===== src/rtl/cpu_core_pkg.sv =====
// Shared types for the parametrised bus-multiplexed CPU core: opcodes, FSM states, flag indices.
package cpu_core_pkg;

    typedef enum logic [3:0] {
        OP_NOP = 4'h0,
        OP_LDI = 4'h1,
        OP_LD  = 4'h2,
        OP_ST  = 4'h3,
        OP_MOV = 4'h4,
        OP_ADD = 4'h5,
        OP_SUB = 4'h6,
        OP_AND = 4'h7,
        OP_OR  = 4'h8,
        OP_XOR = 4'h9,
        OP_JMP = 4'hA,
        OP_JZ  = 4'hB,
        OP_JC  = 4'hC,
        OP_HLT = 4'hF
    } opcode_t;

    // Encoding is exported unchanged on stage_no.
    typedef enum logic [2:0] {
        ST_FETCH  = 3'd0,
        ST_DECODE = 3'd1,
        ST_IMM_LO = 3'd2,
        ST_IMM_HI = 3'd3,
        ST_MEM    = 3'd4,
        ST_HALT   = 3'd5
    } state_t;

    localparam int unsigned FLAG_C = 0;
    localparam int unsigned FLAG_Z = 1;
    localparam int unsigned NFLAGS = 2;

endpackage


===== src/rtl/alu_p.sv =====
// Combinational ALU: ADD/SUB report carry/borrow, logic ops clear carry; zero from result.
module alu_p
    import cpu_core_pkg::*;
#(
    parameter int unsigned DATA_W = 8
) (
    input  opcode_t           op,
    input  logic [DATA_W-1:0] a,
    input  logic [DATA_W-1:0] b,
    output logic [DATA_W-1:0] result,
    output logic              carry,
    output logic              zero
);

    logic [DATA_W:0] wide;

    // The extra top bit is the carry for ADD and the borrow for SUB; logic ops leave it 0.
    always_comb begin
        wide = '0;
        case (op)
            OP_ADD:  wide = {1'b0, a} + {1'b0, b};
            OP_SUB:  wide = {1'b0, a} - {1'b0, b};
            OP_AND:  wide = {1'b0, a & b};
            OP_OR:   wide = {1'b0, a | b};
            OP_XOR:  wide = {1'b0, a ^ b};
            default: wide = {1'b0, a};
        endcase
    end

    assign result = wide[DATA_W-1:0];
    assign carry  = wide[DATA_W];
    assign zero   = (wide[DATA_W-1:0] == '0);

endmodule


===== src/rtl/cpu_core_p.sv =====
// Parametrised multi-cycle CPU core with register file, valid/ready memory port, halt/resume and illegal trap.
module cpu_core_p
    import cpu_core_pkg::*;
#(
    parameter int unsigned DATA_W   = 8,
    parameter int unsigned ADDR_W   = 16,
    parameter int unsigned NREGS    = 4,
    parameter int unsigned RESET_PC = 0
) (
    input  logic              clk_in,
    input  logic              reset_n_in,
    output logic              mem_req,
    output logic              mem_we,
    output logic [ADDR_W-1:0] mem_addr,
    output logic [DATA_W-1:0] mem_wdata,
    input  logic [DATA_W-1:0] mem_rdata,
    input  logic              mem_ready,
    input  logic              run,
    output logic              halted,
    output logic              illegal,
    output logic [2:0]        stage_no,
    output logic [ADDR_W-1:0] pc_out
);

    localparam int unsigned RW = $clog2(NREGS);

    state_t              state;
    logic [ADDR_W-1:0]   pc;
    logic [DATA_W-1:0]   ir;
    logic [DATA_W-1:0]   lo;
    logic [DATA_W-1:0]   regs [NREGS];
    logic [NFLAGS-1:0]   flags;

    opcode_t             op;
    logic [RW-1:0]       rd;
    logic [RW-1:0]       rs;
    logic [ADDR_W-1:0]   pc_inc;
    logic [2*DATA_W-1:0] op_addr_full;
    logic [ADDR_W-1:0]   op_addr;
    logic                jump_taken;
    logic                accept;
    logic [DATA_W-1:0]   alu_result;
    logic                alu_carry;
    logic                alu_zero;

    assign op           = opcode_t'(ir[DATA_W-1 -: 4]);
    assign rd           = ir[RW-1:0];
    assign rs           = ir[2*RW-1:RW];
    assign pc_inc       = pc + ADDR_W'(1);
    assign op_addr_full = {mem_rdata, lo};
    assign op_addr      = op_addr_full[ADDR_W-1:0];
    assign accept       = mem_req && mem_ready;
    assign jump_taken   = (op == OP_JMP)
                       || (op == OP_JZ && flags[FLAG_Z])
                       || (op == OP_JC && flags[FLAG_C]);

    assign stage_no = state;
    assign pc_out   = pc;

    alu_p #(.DATA_W(DATA_W)) u_alu (
        .op     (op),
        .a      (regs[rd]),
        .b      (regs[rs]),
        .result (alu_result),
        .carry  (alu_carry),
        .zero   (alu_zero)
    );

    // Bus outputs are registered: each transition that enters a requesting state
    // launches the request for that state, so back-to-back transfers need no idle cycle.
    always_ff @(posedge clk_in or negedge reset_n_in) begin
        if (!reset_n_in) begin
            state     <= ST_FETCH;
            pc        <= ADDR_W'(RESET_PC);
            ir        <= '0;
            lo        <= '0;
            regs      <= '{default: '0};
            flags     <= '0;
            mem_req   <= 1'b0;
            mem_we    <= 1'b0;
            mem_addr  <= '0;
            mem_wdata <= '0;
            halted    <= 1'b0;
            illegal   <= 1'b0;
        end else begin
            case (state)
                ST_FETCH: begin
                    if (!mem_req) begin
                        mem_req  <= 1'b1;
                        mem_we   <= 1'b0;
                        mem_addr <= pc;
                    end else if (mem_ready) begin
                        ir      <= mem_rdata;
                        pc      <= pc_inc;
                        mem_req <= 1'b0;
                        state   <= ST_DECODE;
                    end
                end

                ST_DECODE: begin
                    state    <= ST_FETCH;
                    mem_req  <= 1'b1;
                    mem_addr <= pc;
                    case (op)
                        OP_NOP: ;
                        OP_MOV: regs[rd] <= regs[rs];
                        OP_ADD, OP_SUB, OP_AND, OP_OR, OP_XOR: begin
                            regs[rd]      <= alu_result;
                            flags[FLAG_C] <= alu_carry;
                            flags[FLAG_Z] <= alu_zero;
                        end
                        OP_LDI, OP_LD, OP_ST, OP_JMP, OP_JZ, OP_JC: state <= ST_IMM_LO;
                        OP_HLT: begin
                            state   <= ST_HALT;
                            mem_req <= 1'b0;
                            halted  <= 1'b1;
                        end
                        default: begin
                            state   <= ST_HALT;
                            mem_req <= 1'b0;
                            halted  <= 1'b1;
                            illegal <= 1'b1;
                        end
                    endcase
                end

                ST_IMM_LO: begin
                    if (accept) begin
                        pc       <= pc_inc;
                        mem_addr <= pc_inc;
                        if (op == OP_LDI) begin
                            regs[rd] <= mem_rdata;
                            state    <= ST_FETCH;
                        end else begin
                            lo    <= mem_rdata;
                            state <= ST_IMM_HI;
                        end
                    end
                end

                ST_IMM_HI: begin
                    if (accept) begin
                        pc       <= pc_inc;
                        mem_addr <= pc_inc;
                        state    <= ST_FETCH;
                        if (op == OP_LD || op == OP_ST) begin
                            state     <= ST_MEM;
                            mem_addr  <= op_addr;
                            mem_we    <= (op == OP_ST);
                            mem_wdata <= regs[rd];
                        end else if (jump_taken) begin
                            pc       <= op_addr;
                            mem_addr <= op_addr;
                        end
                    end
                end

                ST_MEM: begin
                    if (accept) begin
                        if (op == OP_LD) begin
                            regs[rd] <= mem_rdata;
                        end
                        mem_we   <= 1'b0;
                        mem_addr <= pc;
                        state    <= ST_FETCH;
                    end
                end

                ST_HALT: begin
                    if (run) begin
                        halted   <= 1'b0;
                        illegal  <= 1'b0;
                        mem_req  <= 1'b1;
                        mem_addr <= pc;
                        state    <= ST_FETCH;
                    end
                end

                default: begin
                    state   <= ST_FETCH;
                    mem_req <= 1'b0;
                    mem_we  <= 1'b0;
                end
            endcase
        end
    end

endmodule


===== config.mk =====
export PLATFORM = ihp-sg13g2
export DESIGN_NAME = cpu_core_p
export DESIGN_NICKNAME = d
export VERILOG_FILES = /design/src/rtl/cpu_core_pkg.sv /design/src/rtl/alu_p.sv /design/src/rtl/cpu_core_p.sv
export SDC_FILE = /design/constraint.sdc
export NUM_CORES = 1
export LEC_CHECK = 0
export ABC_AREA = 1
export BUFFER_PORTS_ARGS = -buffer_cell sg13g2_buf_2
export CELL_PAD_IN_SITES_DETAIL_PLACEMENT = 0
export CELL_PAD_IN_SITES_GLOBAL_PLACEMENT = 2
export CORE_UTILIZATION = 30
export CTS_CLUSTER_SIZE = 5
export DETAILED_ROUTE_END_ITERATION = 16
export MAX_ROUTING_LAYER = Metal4
export PLACE_DENSITY_LB_ADDON = 0.1
export SETUP_SLACK_MARGIN = 0.5
export SYNTH_ARGS = -nofsm -noshare
export SYNTH_HDL_FRONTEND = slang
export SYNTH_SLANG_ARGS = --single-unit

===== constraint.sdc =====
create_clock -name clk_in -period 2.05 [get_ports clk_in]
set_input_delay 0.205 -clock clk_in [delete_from_list [all_inputs] [get_ports clk_in]]
set_output_delay 0.205 -clock clk_in [all_outputs]
set_load 0.005 [all_outputs]

# Word-level counts from Yosys, hierarchy flattened
# Cells that the tools add are included.
[word_totals]
reg_bits = 97
output_inout_bits = 47
[op_classes]
add_sub_neg = 3
n_lt_le_gt_ge = 3
n_eq_ne = 31
mux = 56
bitwise_logic = 8
reduce_logical = 33
[ops]
columns = ["op", "n"]
rows = [
  ["2-to-1 mux 16 bit", 11],
  ["2-to-1 mux 32 bit", 4],
  ["bitwise mux 32 bit", 3],
  ["one-hot mux 16 bit (6 select lines)", 1],
  ["one-hot mux 32 bit (3 select lines)", 1],
  ["one-hot mux 32 bit (2 select lines)", 1],
  ["one-hot mux 16 bit (3 select lines)", 1],
  ["one-hot mux 9 bit (5 select lines)", 1],
  ["2-to-1 mux 8 bit", 5],
  ["binary-select mux 8 bit (select 2 bit)", 2],
  ["== test 4 bit (second input constant)", 6],
  ["inequality test 2 bit (second input constant)", 12],
  ["2-to-1 mux 3 bit", 7],
  ["one-hot mux 3 bit (6 select lines)", 1],
  ["AND reduction 6 bit", 3],
  ["adder 16 x 1 -> 16 bit (second input constant)", 1],
  ["demux 8 bit (select 2 bit)", 1],
  ["== test 4 x 3 -> 1 bit (second input constant)", 4],
  ["AND reduction 3 bit", 5],
  ["OR reduction 14 bit", 1],
  ["OR reduction 13 bit", 1],
  ["2-to-1 mux 1 bit", 11],
  ["AND reduction 5 bit", 2],
  ["adder 8 x 8 -> 9 bit", 1],
  ["other kinds (31)", 48],
]

# Logic depth before layout (Yosys ltp)
# Gate-level depths: netlist (run 1).
[logic_depth]
depth_word = 9
mapped_depth = 24
depth_no_buf = 23

# Cells and area by module
# A second synthesis (run 1) with hierarchy kept.
[unflattened]
cells_unflattened = 869
area_unflattened_um2 = 11510.5
[by_module_without_submodules]
columns = ["module", "n_inst", "cells_each", "area_each_um2", "seq_area_each_um2"]
rows = [
  ["cpu_core_p", 1, 716, 10121.0, 4751.9],
  ["alu_p", 1, 153, 1389.6, 0.0],
]

# Least setup slack after synthesis (run 1)
# No wires, ideal clock.
[synth_timing]
kind = "register to register"
from = "register pc[0] (netlist: pc_out[0])"
to = "register mem_addr[15]"
setup_time_ns = 0.127
arrival_ns = 1.770
path_slack_ns = 0.153
stages_incl_launch_ff = 18
path_cell_list = "dfrbpq_1 -> nand2_2 -> nor3_2 -> nand2_1 -> nor2_1 -> inv_1 -> nor3_2 -> nand2_1 -> nor2_1 -> nand2_1 -> nor2_2 -> nand2_1 -> nor2_1 -> nand2_1 -> xnor2_1 -> a21oi_2 -> a221oi_1 -> a21oi_1"
[synth_between]
elab_chain_cells = 5
elab_cells_between_ends = 6
[synth_lines]
columns = ["item", "line_no", "source"]
rows = [
  ["start, declared", "cpu_core_p.sv:28", "logic [ADDR_W-1:0] pc;"],
  ["start signal, assigned", "cpu_core_p.sv:74", "pc <= ADDR_W'(RESET_PC);"],
  ["start signal, assigned", "cpu_core_p.sv:94", "pc <= pc_inc;"],
  ["start signal, assigned", "cpu_core_p.sv:129", "pc <= pc_inc;"],
  ["adder 16 x 1 -> 16 bit (*)", "cpu_core_p.sv:49", "assign pc_inc = pc + ADDR_W'(1);"],
  ["2-to-1 mux 16 bit", "cpu_core_p.sv:151", "end else if (jump_taken) begin"],
  ["2-to-1 mux 16 bit", "cpu_core_p.sv:146", "if (op == OP_LD || op == OP_ST) begin"],
  ["2-to-1 mux 16 bit", "cpu_core_p.sv:142", "if (accept) begin"],
  ["one-hot mux 16 bit (6 select lines) (*)", "cpu_core_p.sv:86", "case (state)"],
  ["end signal, assigned", "cpu_core_p.sv:144", "mem_addr <= pc_inc;"],
  ["end signal, assigned", "cpu_core_p.sv:148", "mem_addr <= op_addr;"],
  ["end signal, assigned", "cpu_core_p.sv:153", "mem_addr <= op_addr;"],
  ["end, declared", "cpu_core_p.sv:14", "output logic [ADDR_W-1:0] mem_addr,"],
]
# Every way passes the cells marked *; elsewhere a longest branch is shown, timed or not. The select of a mux whose other input is x is not followed.
# A chain may end at the register's enable or synchronous reset.

# Final worst setup path (run 1)
[layout_timing]
from = "register ir[2]"
to = "register regs[14] in the netlist's numbering"
[layout_between]
elab_chain_cells = 9
elab_cells_between_ends = 14
[layout_lines]
columns = ["item", "line_no", "source"]
rows = [
  ["start, declared", "cpu_core_p.sv:29", "logic [DATA_W-1:0] ir;"],
  ["start signal, assigned", "cpu_core_p.sv:93", "ir <= mem_rdata;"],
  ["NOT 2 -> 3 bit (not written as such) (*)", "cpu_core_p.sv:63, cpu_core_p.sv:106", ""],
  ["binary-select mux 8 bit (select 2 bit) (*)", "cpu_core_p.sv:63, cpu_core_p.sv:106", ""],
  ["2-to-1 mux 8 bit (not written as such) (*) (2 in series)", "cpu_core_p.sv:63, cpu_core_p.sv:106", ""],
  ["subtractor 8 x 8 -> 9 bit (tied with other cells)", "alu_p.sv:22", "OP_SUB: wide = {1'b0, a} - {1'b0, b};"],
  ["one-hot mux 9 bit (5 select lines)", "alu_p.sv:20", "case (op)"],
  ["bitwise mux 32 bit", "cpu_core_p.sv:108", "regs[rd] <= alu_result;"],
  ["one-hot mux 32 bit (2 select lines) (*)", "cpu_core_p.sv:104", "case (op)"],
  ["one-hot mux 32 bit (3 select lines) (*)", "cpu_core_p.sv:86", ""],
  ["end signal, assigned by index", "cpu_core_p.sv:106", "OP_MOV: regs[rd] <= regs[rs];"],
  ["end signal, assigned by index", "cpu_core_p.sv:108", ""],
  ["end signal, assigned by index", "cpu_core_p.sv:132", "regs[rd] <= mem_rdata;"],
  ["end, declared", "cpu_core_p.sv:31", "logic [DATA_W-1:0] regs [NREGS];"],
]
# Marked as above.

==> impl_metrics.yaml, run 1 <==
final_layout:
  area_delta_synth_final_pct: 28.2
  multiInputGateArea_um2: 5930
  antenna_cells: 0
  fin_nets: 1135
  n_fill_cell: 2496
  final_cells: 1136
  design_area_um2: 14500
  seq_area_um2: 4760
  layout-drive-gt1-share_pct: 23.2
timing:
  relSlewSlack_pct: 89.1
  hold_slack_ns: 0.163
  setup_viol: 13
  drv_fanout: 1
  hold_viol: 0
  period_share_pct: 103
  report.final.slew_viol_count: 0
  skew_ns: 0.00538
  fin_ws_ns: -0.0712
  grt_setup_unrepaired: "true"
  period_minus_slack_ns: 2.12
  worstMarginPinSlew_ns: 0.274
  timing.fmax_ghz: 0.471
clock_network:
  cts.clk_slew.worst_paths_ns: 0.03
  clockBufferDepth: 2
  tritoncts: "built"
  clkSinkCount: 97
  clk_latency_ns: 0.30
  h-tree-depth: 4
  cts_hold_buf: 0
  clockRootBuffer: "buf_8"
  numCtsBuffers: 17
placement:
  port_buffers: 58
  gp_congestion: 0.557
  post-dp-hpwl_um: 23800
  place_area_um2: 12600
  place_inst: 1024
routing:
  dr_wl_metal3_um: 13000
  wirelength_metal2_um: 16700
  dr_total_vias: 6675
  dr.pass1.iters: 4
  initialDrtViolationCount: 395
  postRouteAntennaNets: 0
  wl_um: 30900
  avgRoutedWirePerCell_um: 27.2
  remaining_drc_errors: 0
  top_layer: "Metal4"
  drt-vias-per-instance: 5.88
  dr_wl_metal4_um: 1160
global_route:
  grt_pass1_wl_um: 46700
  track_usage_pct: 10.7
  grt_pass1_vias: 6679
  grt_max_degree: 17
  grt_overflow: 0
  antenna_found_initial: 0
min_path:
  min_path_type: "in -> async"
critical_path:
  rrSetupSlack_ns: -0.07
  rr_startpoint: "ir[2]$_DFFE_PN0P_"
  startpoint_type: "flop"
  reg2reg_to: "regs[14]$_DFFE_PN0P_"
  required_ns: 2.23
  path_class: "reg -> reg"
  critPathLaunch: "ir[2]$_DFFE_PN0P_"
  worstPathArrival_ns: 2.30
  end_kind: "flop"
  path_max_fanout: 7
  crit_end: "regs[14]$_DFFE_PN0P_"
  r2r_cells: 18
floorplan:
  die_area_um2: 52600
  n_tap_cell: 0
  die_h_um: 229
  ios: 59
  die_w_um: 229
  num_rows: 51
  start_util_pct: 30.3
  core_area_um2: 37400
run:
  maxCapViolCount: 0
yosys:
  synth_warnings: 1
  synth_area_per_cell_um2: 13.1
  synthesis.nets: 877
  synth_ff_type: "dfrbpq_1"
  postSynthCellCount: 865
  netlist_area_um2: 11300
  ys_types: 33
  seq_area_frac_synth_pct: 41.9
  ys_ff_latch: 97
status:
  status: "complete, but fails checks"
  violations: "fanout limit, setup timing"
==> what timing repair did <==
item                       in CTS  in global routing
cloned                          0                  0
setup endpoints to repair      67                 75
resized for setup              81                 49
setup buffers                  60                 20
pin swaps                      43                 36
==> layer usage <==
| layer | global-route usage, % | vias to the layer above |
|---|---|---|
| Metal1 | - | 3437 |
| Metal2 | 19.9 | 3088 |
| Metal3 | 12.0 | 150 |
| Metal4 | 0.0664 | 0 |
| Metal5 | - | - |
==> state kept, by name (all words and copies together), names as in the netlist, 2 cells and up <==
register   cells
ir             8
mem_addr      16
lo             8
pc_out        16
flags          2
regs          32
stage_no       3
mem_wdata      8
==> cell type report <==
type	count	share of cell area [%]
multi-input cells	614	40.8
inverters	118	4.91
repair buffers	275	15.8
clock buffers	17	5.16
flip-flops and latches	97	32.8
clock inverters	15	0.562
==> logic make-up after synthesis <==
family / Yosys count / synth area share (%)
and+or+nand+nor: 344 / 24.8
buffers and inverters: 154 / 9.09
AOI/OAI and AO/OA: 241 / 20.3
xor gates and xnor gates: 24 / 3.07
DFF: 97 / 41.9
muxes: 5 / 0.800
==> cell usage in the layout (no fill, tap or decap), drive strengths merged <==
cell type	n
nor2b	8
a21o	2
nand2b	20
nor2	111
a21oi	103
nand4	2
dfrbpq	97
a22oi	31
xnor2	22
and3	10
nand2	146
nand3	18
nand3b	1
o21ai	100
nor3	22
xor2	2
buf	292
nor4	5
and2	1
inv	133
mux2	5
a221oi	5
==> cell usage after synthesis, types with 8 or more instances <==
library cell / instances / area share (%)
a21oi_1: 98 / 7.8
nand3_1: 18 / 1.4
o21ai_1: 100 / 8.0
a22oi_1: 31 / 3.0
buf_2: 10 / 0.80
nor2b_1: 8 / 0.64
buf_1: 22 / 1.4
nand2_1: 131 / 8.4
nand2_2: 15 / 1.4
and3_1: 10 / 1.1
nor2_1: 106 / 6.8
nand2b_1: 16 / 1.3
inv_1: 113 / 5.4
dfrbpq_1: 97 / 42
nor3_1: 20 / 1.6
xnor2_1: 22 / 2.8
==> per-stage QoR <==
step	setup TNS [ns]	utilization [%]	setup WS (ns)
after floorplan	0	-	0.198
after global placement	-0.181	33.8	-0.0468
after detailed placement	-0.724	33.8	-0.124
after CTS	-0.211	38.0	-0.0268
after global routing	-4.12	38.9	-0.254
final	-0.602	38.9	-0.0712
==> worst min path at each step <==
stage | endpoint | cells after the start | start | slack [ns]
2_1_floorplan | flags[1]$_DFFE_PN0P_ | 2 | flags[1]$_DFFE_PN0P_ | 0.27
3_3_place_gp | illegal$_DFFE_PN0P_ | 2 | illegal$_DFFE_PN0P_ | 0.28
3_5_place_dp | illegal$_DFFE_PN0P_ | 2 | illegal$_DFFE_PN0P_ | 0.28
4_1_cts | mem_wdata[5]$_DFFE_PN0P_ | 1 | reset_n_in | 0.14
5_1_grt | mem_wdata[5]$_DFFE_PN0P_ | 1 | reset_n_in | 0.14
6_report | mem_wdata[5]$_DFFE_PN0P_ | 1 | reset_n_in | 0.16
==> worst max-delay path: stages (launching register included) <==
cell,delay [ns]
dfrbpq_2,0.25
inv_8,0.05
nand2_2,0.03
nand3_1,0.10
nand2_2,0.07
nand2_2,0.05
nand2b_2,0.11
nand2b_2,0.12
nand2b_2,0.12
buf_1,0.07
o21ai_1,0.13
xnor2_1,0.17
xnor2_1,0.15
buf_1,0.10
o21ai_1,0.10
nand2_2,0.08
o21ai_1,0.10
buf_2,0.13
a21oi_1,0.06
Power of run 1 is left out: the tool's default activity adds up to more than one toggle a clock period on the data nets, which glitch-free logic cannot reach.
==> inputs of run 2 (changes only) <==
SYNTH_HIERARCHICAL = 1   (was default)
==> impl_metrics.yaml, run 2 <==
critical_path:
  path_class: "reg -> reg"
  rrSetupSlack_ns: -0.24
  rr_startpoint: "ir[2]$_DFFE_PN0P_"
  end_kind: "flop"
  r2r_cells: 29
  max_stage_delay_ns: 0.23
  worstPathArrival_ns: 2.45
  path_max_fanout: 6
  critPathLaunch: "ir[2]$_DFFE_PN0P_"
  reg2reg_to: "regs[25]$_DFFE_PN0P_"
  startpoint_type: "flop"
  critPathSlowestCell: "dfrbpq_2"
  crit_end: "regs[25]$_DFFE_PN0P_"
  required_ns: 2.22
  crit_top_cell: "buf_1"
final_layout:
  final_cell_mix: "buf_1, nand2_1, inv_1"
  fin_nets: 1154
  final_common_cell: "buf_1"
  layout-drive-gt1-share_pct: 22.4
  area_delta_synth_final_pct: 28.6
  largest_reg_flops: 32
  antenna_cells: 0
  n_fill_cell: 2508
  regMostFlops: "regs"
  final_util_pct: 39.3
floorplan:
  die_area_um2: 53300
  num_rows: 51
  n_tap_cell: 0
  ios: 59
  die_h_um: 231
  start_util_pct: 30.6
  core_area_um2: 37700
  die_w_um: 231
timing:
  report.final.slew_viol_count: 0
  worstMarginPinSlew_ns: 0.351
  fin_ws_ns: -0.238
  grt_setup_unrepaired: "true"
  relSlewSlack_pct: 86.0
  hold_viol: 0
  timing.fmax_ghz: 0.437
  setup_viol: 22
  skew_ns: 0.00352
  drv_fanout: 1
  period_share_pct: 112
  period_minus_slack_ns: 2.29
yosys:
  synth_area_per_cell_um2: 13.2
  synth_warnings: 4
  synthSimpleGateAreaFrac_pct: 23.2
  synth-compound-area-share_pct: 21.0
  netlist.area_leader.share_pct: 41.3
  ys_top_cells_by_count: "nand2_1, inv_1, dfrbpq_1, o21ai_1, a21oi_1"
  postSynthCellCount: 869
  synth_comb_area_leader: "simple AND/OR/NAND/NOR gates"
  seq_area_frac_synth_pct: 41.3
  synth_ff_type: "dfrbpq_1"
  synth_xor_area_share_pct: 2.77
  yosysMostFrequentCell: "nand2_1"
  ys_ff_latch: 97
  synthTopCellsByArea: "dfrbpq_1, nand2_1, o21ai_1"
  ys_types: 34
  synth_mux_area_share_pct: 2.52
  synth_top_area_cell: "dfrbpq_1"
  netlist_area_um2: 11500
  synthesis.nets: 881
routing:
  drt-vias-per-instance: 5.75
  dr_total_vias: 6636
  initialDrtViolationCount: 337
  wl_um: 31300
  postRouteAntennaNets: 0
  remaining_drc_errors: 0
  avgRoutedWirePerCell_um: 27.1
  dr.pass1.iters: 4
global_route:
  antenna_found_initial: 0
  grt_use_metal2_pct: 17.6
  track_usage_pct: 10.7
  grt_overflow: 0
  grt_pass1_wl_um: 47900
  grt_pass1_vias: 6925
  busiest_layer: "Metal2"
  use_metal3_pct: 13.7
  grt_max_degree: 17
  use_metal4_pct: 0
clock_network:
  cts.clk_slew.worst_paths_ns: 0.03
  numCtsBuffers: 17
  clockBufferDepth: 2
  clkSinkCount: 97
  clk_latency_ns: 0.30
  clockRootBuffer: "buf_8"
  cts_hold_buf: 0
  h-tree-depth: 4
  tritoncts: "built"
min_path:
  min_path_cells: 3
  min_path_type: "in -> reg"
placement:
  gp_congestion: 0.593
  post-dp-hpwl_um: 24400
  port_buffers: 58
status:
  status: "complete, but fails checks"
  violations: "fanout limit, setup timing"
run:
  maxCapViolCount: 0
==> run 2: cell types whose count changed in the layout (fill, tap and decap cells not counted), moves of 8 or more <==
cell / delta
nor2_2: -10
mux2_1: +11
nor3_1: -9
nor2_1: -13
buf_1: +21
buf_2: -9
inv_2: +8
a22oi_1: +18
a21oi_1: -16
==> run 2: worst min path at each step <==
| stage | from | end | slack [ns] |
|---|---|---|---|
| finish | mem_rdata[3] | mem_addr[11]$_DFFE_PN0P_ | 0.15 |
| global placement | mem_addr[2]$_DFFE_PN0P_ | mem_addr[2]$_DFFE_PN0P_ | 0.28 |
| floorplan | mem_we$_DFFE_PN0P_ | mem_we$_DFFE_PN0P_ | 0.28 |
| CTS | run | illegal$_DFFE_PN0P_ | 0.13 |
| global route | mem_rdata[3] | mem_addr[11]$_DFFE_PN0P_ | 0.14 |
| detailed placement | illegal$_DFFE_PN0P_ | illegal$_DFFE_PN0P_ | 0.28 |
==> run 2: critical path, delay by kind of cell (launching register included) <==
family          cells  cell delay, ns
simple gates        3            0.19
flops               1            0.23
buf+inv            22            1.42
compound gates      4            0.30
==> run 2: per-stage QoR <==
stage	hold WS [ns]	setup TNS [ns]	worst slack [ns]	cells	instance area (µm²)
after floorplan	0.275	0	0.0366	869	11700
after global placement	0.283	-1.06	-0.114	1057	13000
after detailed placement	0.283	-2.34	-0.189	1057	13000
after CTS	0.128	-2.18	-0.150	1130	14400
after global routing	0.136	-7.58	-0.381	1155	14800
final	0.147	-3.26	-0.238	1155	14800
==> run 2: per-layer routing <==
metal | up-vias | routed length, µm
Metal4 | 0 | 344
Metal5 | - | 0
Metal2 | 3028 | 15500
Metal3 | 86 | 15400
Metal1 | 3522 | -
==> run 2: cell families after synthesis <==
kind of cell / count (synthesis)
DFF: 97
and+or+nand+nor: 323
xor gates and xnor gates: 22
muxes: 16
buffers and inverters: 163
AOI/OAI and AO/OA: 248
==> run 2: layout make-up <==
cell class	instances	area, µm²	area share, %
Sequential cell	97	4770	32.2
Inverter	127	767	5.18
Multi-Input combinational cell	609	5990	40.4
Clock inverter	15	81.6	0.552
Clock buffer	17	749	5.06
Timing Repair Buffer	290	2450	16.6
==> run 2: timing repair <==
action,in CTS,in global routing
endpoints found under the setup margin,71,76
gates resized for setup,53,68
cloned,0,0
pin swaps,36,40
setup buffers,41,25
Power of run 2 is left out for the same reason.
==> inputs of run 3 (changes only) <==
CORE_UTILIZATION = 38   (was 30)
SETUP_SLACK_MARGIN = 0.2   (was 0.5)
==> impl_metrics.yaml, run 3 (synthesis gave the netlist of run 2 again) <==
timing:
  setup_viol: 26
  skew_ns: 0.00971
  drv_fanout: 1
  timing.fmax_ghz: 0.433
  period_minus_slack_ns: 2.31
  worstMarginPinSlew_ns: 0.260
  report.final.slew_viol_count: 0
  hold_viol: 0
  relSlewSlack_pct: 89.6
  tns_ns: -4.12
  grt_setup_unrepaired: "true"
  fin_ws_ns: -0.259
  period_share_pct: 113
clock_network:
  clockBufferDepth: 2
  tritoncts: "built"
  cts.clk_slew.worst_paths_ns: 0.03
  clkSinkCount: 97
  clk_latency_ns: 0.31
  h-tree-depth: 4
  numCtsBuffers: 17
  clockRootBuffer: "buf_8"
final_layout:
  final_cell_mix: "buf_1, nand2_1, inv_1"
  final_common_cell: "buf_1"
  largest_reg_flops: 32
  antenna_cells: 0
  regMostFlops: "regs"
  layout-drive-gt1-share_pct: 18.2
  fin_nets: 1131
  area_delta_synth_final_pct: 24.8
  n_fill_cell: 1834
routing:
  wirelength_metal2_um: 14800
  avgRoutedWirePerCell_um: 26.0
  dr.pass1.iters: 4
  initialDrtViolationCount: 312
  wl_um: 29500
  drt-vias-per-instance: 5.92
  dr_total_vias: 6703
  postRouteAntennaNets: 0
  dr_wl_metal3_um: 14100
  dr_wl_metal4_um: 587
  remaining_drc_errors: 0
floorplan:
  start_util_pct: 39.0
  n_tap_cell: 0
  die_h_um: 209
  die_w_um: 209
  ios: 59
  die_area_um2: 43700
  num_rows: 45
  core_area_um2: 29600
critical_path:
  startpoint_type: "flop"
  max_stage_delay_ns: 0.22
  path_class: "reg -> reg"
  path_max_fanout: 5
  required_ns: 2.23
  end_kind: "flop"
  crit_top_cell: "buf_1"
  critPathSlowestCell: "dfrbpq_2"
  worstPathArrival_ns: 2.49
global_route:
  grt_pass1_vias: 6858
  track_usage_pct: 12.3
  grt_pass1_wl_um: 45200
  antenna_found_initial: 0
  grt_max_degree: 17
  grt_overflow: 0
status:
  status: "complete, but fails checks"
  violations: "fanout limit, setup timing"
placement:
  gp_congestion: 0.607
  port_buffers: 58
  post-dp-hpwl_um: 23100
min_path:
  min_path_type: "in -> async"
run:
  maxCapViolCount: 0
==> run 3: cell count changes in the layout (fill, tap and decap cells not counted), sizes merged <==
cell	before	now
buf	307	284
==> run 3: metal layers <==
| layer | global-route usage, % | up-vias | share of wire (%) |
|---|---|---|---|
| Metal1 | - | 3456 | - |
| Metal2 | 20.4 | 3126 | 50 |
| Metal3 | 15.4 | 121 | 48 |
| Metal4 | 0.221 | 0 | 2.0 |
| Metal5 | - | - | 0 |
==> run 3: final timing paths <==
check | start | to | slack (ns) | cells past startpoint
setup / recovery | ir[2]$_DFFE_PN0P_ | regs[9]$_DFFE_PN0P_ | -0.26 | 30
hold / removal | reset_n_in | regs[8]$_DFFE_PN0P_ | 0.14 | 1
setup reg to reg | ir[2]$_DFFE_PN0P_ | regs[9]$_DFFE_PN0P_ | -0.26 | 30
hold reg to reg | mem_we$_DFFE_PN0P_ | mem_we$_DFFE_PN0P_ | 0.29 | 2
max in group asynchronous | reset_n_in | mem_addr[7]$_DFFE_PN0P_ | 1.32 | 3
min in group clk_in | run | illegal$_DFFE_PN0P_ | 0.15 | 4
==> run 3: layout make-up <==
| type | instances | area, µm² | area share (%) |
|---|---|---|---|
| multi-input combinational | 609 | 5840 | 40.7 |
| sequential | 97 | 4760 | 33.1 |
| timing repair buffer | 267 | 2190 | 15.2 |
| clock buffer | 17 | 749 | 5.21 |
| inverter | 127 | 748 | 5.20 |
| clock inverter | 15 | 81.6 | 0.568 |
==> run 3: metrics by stage <==
step | setup WS, ns | hold WS (ns) | area, µm² | util [%] | instances
global placement | -0.165 | 0.277 | 12900 | 43.8 | 1050
detailed placement | -0.231 | 0.281 | 12900 | 43.8 | 1050
floorplan | 0.0365 | 0.275 | 11700 | - | 869
global route | -0.433 | 0.121 | 14400 | 48.6 | 1132
finish | -0.259 | 0.139 | 14400 | 48.6 | 1132
CTS | -0.197 | 0.124 | 14100 | 47.6 | 1112
==> run 3: timing repair <==
| item | 4_1_cts | 5_1_grt |
|---|---|---|
| hold endpoints to repair | 0 | 0 |
| hold buffers | 0 | 0 |
| gates resized for setup | 18 | 36 |
| setup endpoints to repair | 46 | 64 |
| gates cloned | 0 | 0 |
| setup buffers | 30 | 20 |
| pin swaps | 24 | 35 |
==> run 3: critical path: cells and delay by family (launching register included) <==
kind / cells / cell delay, ns
buffers and inverters: 24 / 1.54
flip-flops: 1 / 0.22
AO/OA/AOI/OAI: 3 / 0.22
AND/OR/NAND/NOR: 3 / 0.20
Power of run 3 is left out for the same reason.
